`src/rtl/mips_pkg.sv`:
```
// rtl/mips_pkg.sv - shared op codes, FSM states and datapath width for the mul/div unit
package mips_pkg;

  localparam int WIDTH = 32;

  localparam logic [2:0] OP_MULT  = 3'b000;
  localparam logic [2:0] OP_MULTU = 3'b001;
  localparam logic [2:0] OP_DIV   = 3'b010;
  localparam logic [2:0] OP_DIVU  = 3'b011;
  localparam logic [2:0] OP_MTHI  = 3'b100;
  localparam logic [2:0] OP_MTLO  = 3'b101;

  typedef enum logic [1:0] {
    S_IDLE = 2'd0,
    S_CALC = 2'd1,
    S_FIX  = 2'd2
  } state_t;

endpackage

```
`src/rtl/muldiv_datapath.sv`:
```
// rtl/muldiv_datapath.sv - 2*WIDTH accumulator with shift-add / restoring step and sign fixup
module muldiv_datapath #(
  parameter int WIDTH = 32
) (
  input  logic             clk,
  input  logic             reset,
  input  logic             load,
  input  logic             step,
  input  logic             is_div,
  input  logic             is_signed,
  input  logic [WIDTH-1:0] a,
  input  logic [WIDTH-1:0] b,
  output logic [WIDTH-1:0] res_hi,
  output logic [WIDTH-1:0] res_lo
);

  // acc holds {partial product} for multiply, {remainder, dividend/quotient} for divide
  logic [2*WIDTH-1:0] acc_q, acc_d;
  // m is the addend: |a| for multiply, |b| (divisor) for divide
  logic [WIDTH-1:0]   m_q, m_d;
  logic [WIDTH-1:0]   a_raw_q, a_raw_d;
  logic               div_q, div_d;
  logic               div0_q, div0_d;
  logic               neg_q_q, neg_q_d;
  logic               neg_r_q, neg_r_d;

  logic               a_neg, b_neg;
  logic [WIDTH-1:0]   mag_a, mag_b;
  logic [WIDTH:0]     mul_sum;
  logic [WIDTH:0]     rem_try;
  logic               rem_ge;
  logic [WIDTH-1:0]   rem_new;
  logic [2*WIDTH-1:0] prod_fix;
  logic [WIDTH-1:0]   quo, rem;

  // operand capture on load, one multiply or divide iteration per step
  always_comb begin
    acc_d   = acc_q;
    m_d     = m_q;
    a_raw_d = a_raw_q;
    div_d   = div_q;
    div0_d  = div0_q;
    neg_q_d = neg_q_q;
    neg_r_d = neg_r_q;

    a_neg = is_signed & a[WIDTH-1];
    b_neg = is_signed & b[WIDTH-1];
    mag_a = a_neg ? -a : a;
    mag_b = b_neg ? -b : b;

    mul_sum = {1'b0, acc_q[2*WIDTH-1:WIDTH]} + (acc_q[0] ? {1'b0, m_q} : {(WIDTH+1){1'b0}});
    rem_try = acc_q[2*WIDTH-1:WIDTH-1];
    rem_ge  = (rem_try >= {1'b0, m_q});
    rem_new = rem_ge ? WIDTH'(rem_try - {1'b0, m_q}) : rem_try[WIDTH-1:0];

    if (load) begin
      m_d     = is_div ? mag_b : mag_a;
      acc_d   = {{WIDTH{1'b0}}, (is_div ? mag_a : mag_b)};
      a_raw_d = a;
      div_d   = is_div;
      div0_d  = (b == '0);
      neg_q_d = a_neg ^ b_neg;
      neg_r_d = a_neg;
    end else if (step) begin
      if (div_q) begin
        acc_d = {rem_new, acc_q[WIDTH-2:0], rem_ge};
      end else begin
        acc_d = {mul_sum, acc_q[WIDTH-1:1]};
      end
    end
  end

  // result sign correction; divide by zero returns all-ones quotient and the raw dividend
  always_comb begin
    prod_fix = neg_q_q ? -acc_q : acc_q;
    quo      = acc_q[WIDTH-1:0];
    rem      = acc_q[2*WIDTH-1:WIDTH];
    res_hi   = prod_fix[2*WIDTH-1:WIDTH];
    res_lo   = prod_fix[WIDTH-1:0];
    if (div_q) begin
      if (div0_q) begin
        res_lo = '1;
        res_hi = a_raw_q;
      end else begin
        res_lo = neg_q_q ? -quo : quo;
        res_hi = neg_r_q ? -rem : rem;
      end
    end
  end

  // datapath registers
  always_ff @(posedge clk) begin
    if (reset) begin
      acc_q   <= '0;
      m_q     <= '0;
      a_raw_q <= '0;
      div_q   <= 1'b0;
      div0_q  <= 1'b0;
      neg_q_q <= 1'b0;
      neg_r_q <= 1'b0;
    end else begin
      acc_q   <= acc_d;
      m_q     <= m_d;
      a_raw_q <= a_raw_d;
      div_q   <= div_d;
      div0_q  <= div0_d;
      neg_q_q <= neg_q_d;
      neg_r_q <= neg_r_d;
    end
  end

endmodule

```
`src/rtl/muldiv_unit.sv`:
```
// rtl/muldiv_unit.sv - iterative MULT/DIV unit owning the architectural HI/LO registers
module muldiv_unit
  import mips_pkg::*;
#(
  parameter int WIDTH = mips_pkg::WIDTH,
  parameter int OP_W  = 3
) (
  input  logic             clk,
  input  logic             reset,
  input  logic             start,
  input  logic [OP_W-1:0]  op,
  input  logic [WIDTH-1:0] a,
  input  logic [WIDTH-1:0] b,
  input  logic             flush,
  output logic             busy,
  output logic             done,
  output logic [WIDTH-1:0] hi,
  output logic [WIDTH-1:0] lo
);

  localparam int CW = $clog2(WIDTH);

  state_t           state_q, state_d;
  logic [CW-1:0]    cnt_q, cnt_d;
  logic [WIDTH-1:0] hi_q, hi_d;
  logic [WIDTH-1:0] lo_q, lo_d;
  logic             done_q, done_d;

  logic             dp_load, dp_step;
  logic             op_is_div, op_is_signed;
  logic [WIDTH-1:0] res_hi, res_lo;

  assign op_is_div    = (op == OP_DIV)  || (op == OP_DIVU);
  assign op_is_signed = (op == OP_MULT) || (op == OP_DIV);

  muldiv_datapath #(.WIDTH(WIDTH)) u_datapath (
    .clk       (clk),
    .reset     (reset),
    .load      (dp_load),
    .step      (dp_step),
    .is_div    (op_is_div),
    .is_signed (op_is_signed),
    .a         (a),
    .b         (b),
    .res_hi    (res_hi),
    .res_lo    (res_lo)
  );

  // next-state, iteration counter and HI/LO update; flush beats start and aborts without writing
  always_comb begin
    state_d = state_q;
    cnt_d   = cnt_q;
    hi_d    = hi_q;
    lo_d    = lo_q;
    done_d  = 1'b0;
    dp_load = 1'b0;
    dp_step = 1'b0;
    case (state_q)
      S_IDLE: begin
        if (start && !flush) begin
          case (op)
            OP_MULT, OP_MULTU, OP_DIV, OP_DIVU: begin
              dp_load = 1'b1;
              cnt_d   = CW'(WIDTH-1);
              state_d = S_CALC;
            end
            OP_MTHI: hi_d = a;
            OP_MTLO: lo_d = a;
            default: ;
          endcase
        end
      end
      S_CALC: begin
        if (flush) begin
          state_d = S_IDLE;
        end else begin
          dp_step = 1'b1;
          if (cnt_q == '0) begin
            state_d = S_FIX;
          end else begin
            cnt_d = cnt_q - CW'(1);
          end
        end
      end
      S_FIX: begin
        state_d = S_IDLE;
        if (!flush) begin
          hi_d   = res_hi;
          lo_d   = res_lo;
          done_d = 1'b1;
        end
      end
      default: state_d = S_IDLE;
    endcase
  end

  // control and architectural registers
  always_ff @(posedge clk) begin
    if (reset) begin
      state_q <= S_IDLE;
      cnt_q   <= '0;
      hi_q    <= '0;
      lo_q    <= '0;
      done_q  <= 1'b0;
    end else begin
      state_q <= state_d;
      cnt_q   <= cnt_d;
      hi_q    <= hi_d;
      lo_q    <= lo_d;
      done_q  <= done_d;
    end
  end

  assign busy = (state_q != S_IDLE);
  assign done = done_q;
  assign hi   = hi_q;
  assign lo   = lo_q;

endmodule

```
`config.mk`:
```
export PLATFORM = ihp-sg13g2
export DESIGN_NAME = muldiv_unit
export DESIGN_NICKNAME = d
export VERILOG_FILES = /design/src/rtl/mips_pkg.sv /design/src/rtl/muldiv_datapath.sv /design/src/rtl/muldiv_unit.sv
export SDC_FILE = /design/constraint.sdc
export NUM_CORES = 1
export LEC_CHECK = 0
export ABC_AREA = 0
export BUFFER_PORTS_ARGS = -buffer_cell sg13g2_buf_2
export CAP_MARGIN = 20
export CELL_PAD_IN_SITES_DETAIL_PLACEMENT = 1
export CELL_PAD_IN_SITES_GLOBAL_PLACEMENT = 1
export CORE_UTILIZATION = 36
export CTS_CLUSTER_DIAMETER = 30
export DETAILED_ROUTE_END_ITERATION = 10
export GPL_TIMING_DRIVEN = 0
export PLACE_DENSITY_LB_ADDON = 0.1
export SLEW_MARGIN = 30
export SYNTH_ARGS = -nofsm -noshare
export SYNTH_HDL_FRONTEND = slang
export SYNTH_SLANG_ARGS = --single-unit
```
`constraint.sdc`:
```
create_clock -name clk -period 3.25 [get_ports clk]
set_input_delay 0.325 -clock clk [delete_from_list [all_inputs] [get_ports clk]]
set_output_delay 0.325 -clock clk [all_outputs]
set_load 0.02 [all_outputs]
```
==> results.yml <==
power:
  swShare_pct: 21.89
  seq_power_share_pct: 30.2
  net-switching-power_w: 0.002547
  p_int_w: 0.009086
  clkPwrFrac_pct: 58.6
  irDropWorstVdd_mv: 9.520
  fin_total_pwr_w: 0.01164
  power_frac_comb_pct: 11.2
  p_leak_nw: 3149
  power_density_nw_per_um2: 259.8
sta:
  min_period_ns: 3.165
  fin_skew_ns: 0.01231
  hold_viol_final: 0
  drv_fanout: 1
  setup_viol: 0
  worstMarginPinSlew_ns: 0.6617
  fin_ws_ns: 0.08471
  slew_viol_final: 0
  slew_headroom_pct: 73.61
  max_freq_mhz: 315.9
  period_share_pct: 97.39
worst_setup_path:
  start_kind: "register"
  required_ns: 3.44
  path_cells: "buf_4, buf_1, nand2b_1, o21ai_1, a221oi_1, nor2_1, nor2_1, a221oi_1, buf_4, a221oi_1, o21ai_1, buf_2, buf_1, and2_1, buf_4, buf_8, and3_1, xnor2_1, o21ai_1, a21oi_1"
  critPathSlowestCell: "o21ai_1"
  arrival_ns: 3.35
  crit_type: "reg2reg"
  max_stage_delay_ns: 0.31
  crit_fanout: 8
  endpoint_kind: "register"
die:
  taps: 0
  die_h_um: 346.8
  core_um2: 96560
  die_x_um: 346.8
  ios: 137
  dieArea_um2: 120300
  start_util_pct: 36.24
  rows: 82
clocking:
  insertion_delay_ns: 0.34
  cts_root_buf: "buf_16"
  path_clk_slew_ns: 0.02
  cts.sinks: 204
  cts_tree: "done"
  h-tree-depth: 4
  clk_path_buf_depth: 3
  cts_made_buffers: 98
detailed_routing:
  finalWirelength_um: 150200
  drc: 0
  vias: 24178
  final_antenna_net_count: 0
  drt_iter0_drc: 2341
  viasPerCell: 6.720
  wire_per_inst_um: 41.75
  first_pass_iters: 5
yosys:
  synth_seq_cells: 204
  ys.warnings.count: 1
  yosys.cell_types.count: 38
  syn-mean-instance-area_um2: 12.08
  synth-seq-area-share_pct: 28.56
  syn-cell-area_um2: 34990
  synth_cells: 2896
  synthFlopType: "dfrbpq_1"
global_routing:
  grt_use_total_pct: 15.98
  grt_max_degree: 17
  first_global_vias: 23576
  gr-total-overflow: 0
  grt_first_pass_wirelength_um: 208400
  antenna_found_initial: 0
placed_design:
  hpwl_um: 124900
  gp_congestion: 0.6690
  dp_worst_setup_slack_ns: -0.9969
  port-buffer-count: 103
worst_hold_path:
  holdCritPathClass: "in2reg"
cells_and_area:
  fin_util_pct: 46.39
  antenna_cells: 0
  num-nets-final: 3601
  area_growth_pct: 28.01
  drive_gt1_share_pct: 10.73
status:
  violations: "fanout limit"
  status: "finished with violations"
flow_run:
  cap_violations: 0
stage by stage:
step                cells   TNS, ns  hold slack [ns]  area (µm²)
floorplan            3099         0           0.2755       36470
global placement     3202         0           0.2837       37400
detailed placement   3408    -20.50           0.2915       38900
CTS                  3585         0           0.1418       44570
global route         3598  -0.03283           0.1356       44800
finish               3598         0           0.2040       44800
critical path, delay by kind of cell, from the launching register on:
kind | cells | cell delay [ns]
AO/OA/AOI/OAI | 7 | 1.04
buffers and inverters | 7 | 1.05
flip-flops | 1 | 0.19
XOR/XNOR | 1 | 0.09
AND/OR/NAND/NOR | 5 | 0.65
per-layer routing:
metal / routed length (µm) / GRT usage, %
Metal3: 63600 / 24.25
Metal2: 70700 / 38.50
Metal5: 528 / 0.04798
Metal4: 15380 / 2.762
final cells by class:
cell class | instances | area (µm²)
Clock buffer | 117 | 5220
Multi-Input combinational cell | 2195 | 21130
Sequential cell | 204 | 9994
Clock inverter | 51 | 306.6
Inverter | 126 | 707.6
Buffer | 370 | 3211
Timing Repair Buffer | 331 | 2747
Fill cell | 7173 | 51760
Tie cell | 204 | 1481
what timing repair did:
item                       CTS  global route
resized for setup           27            23
setup buffers                9            13
setup endpoints to repair   37            49
hold buffers                 0             0
pin swaps                    4            13
state kept, by name (all words and copies together), names as in the netlist, 2 cells and up:
register and count:
u_datapath.acc_q 64, u_datapath.m_q 32, state_q 2, u_datapath.a_raw_q 32
lo 32, cnt_q 5, hi 32
power by group through the flow:
stage          Combinational (W)  Sequential [W]  Clock [W]
3_3_place_gp             0.00111         0.00353          0
3_5_place_dp             0.00120         0.00353          0
2_1_floorplan           0.000717         0.00353          0
5_1_grt                  0.00140         0.00351    0.00700
6_report                 0.00130         0.00351    0.00682
4_1_cts                  0.00123         0.00351    0.00682
kinds of logic after synthesis:
kind of cell	synth area share, %
AND/OR/NAND/NOR	27.12
AO/OA/AOI/OAI	23.83
buffers and inverters	11.15
flip-flops	28.56
XOR/XNOR	8.338
multiplexers	0.9852
other	0.02074
cells in the mapped netlist, types with 14 or more instances:
master	count	area, µm²
nand2_1	416	3019
a21oi_1	353	3202
o21ai_1	320	2903
buf_1	284	2061
nor2_1	277	2010
dfrbpq_1	204	9994
xnor2_1	151	2192
inv_1	122	664.1
a221oi_1	84	1219
nor3_1	76	689.5
nand2b_1	65	589.7
nand3_1	55	499.0
and2_1	53	480.8
xor2_1	50	725.8
buf_2	46	417.3
a22oi_1	43	466.5
a21o_1	42	533.4
nor2b_1	36	326.6
nor4_1	32	348.4
buf_4	26	377.4
or2_1	24	217.7
nand3b_1	22	279.4
mux2_1	19	344.7
nand4_1	18	196.0
or3_1	14	177.8
placed cells by master, fill, tap and decap left out, types with 5 or more instances in the layout:
cell      count
and2_1       53
nand4_1      18
a21oi_1     352
buf_2       163
xnor2_1     151
or4_1         8
nand2b_1     65
a221oi_1     84
nand3b_1     22
tiehi       204
dfrbpq_1    204
xor2_1       50
buf_1       483
and3_1        9
buf_16      114
nor4_1       31
o21ai_1     320
nor4_2        9
nor2b_1      34
nor3_1       74
buf_8        20
inv_2        19
inv_1       155
nor3_2        6
buf_4        38
and4_1        5
a22oi_1      43
or2_1        24
nand3_1      55
a21o_1       42
or3_1        14
mux2_1       19
nor2_2        6
nor2_1      277
nand2_1     416
worst paths after layout:
check / from / slack (ns) / endpoint / depth (start not counted)
hold / removal: a[0] / 0.20 / u_datapath.a_raw_q[0] / 3
setup / recovery: u_datapath.acc_q[42] / 0.08 / u_datapath.acc_q[39] / 20
hold reg to reg: u_datapath.a_raw_q[7] / 0.30 / u_datapath.a_raw_q[7] / 2
setup reg to reg: u_datapath.acc_q[42] / 0.08 / u_datapath.acc_q[39] / 20
Note: power is estimated with default switching activity, not from simulation.
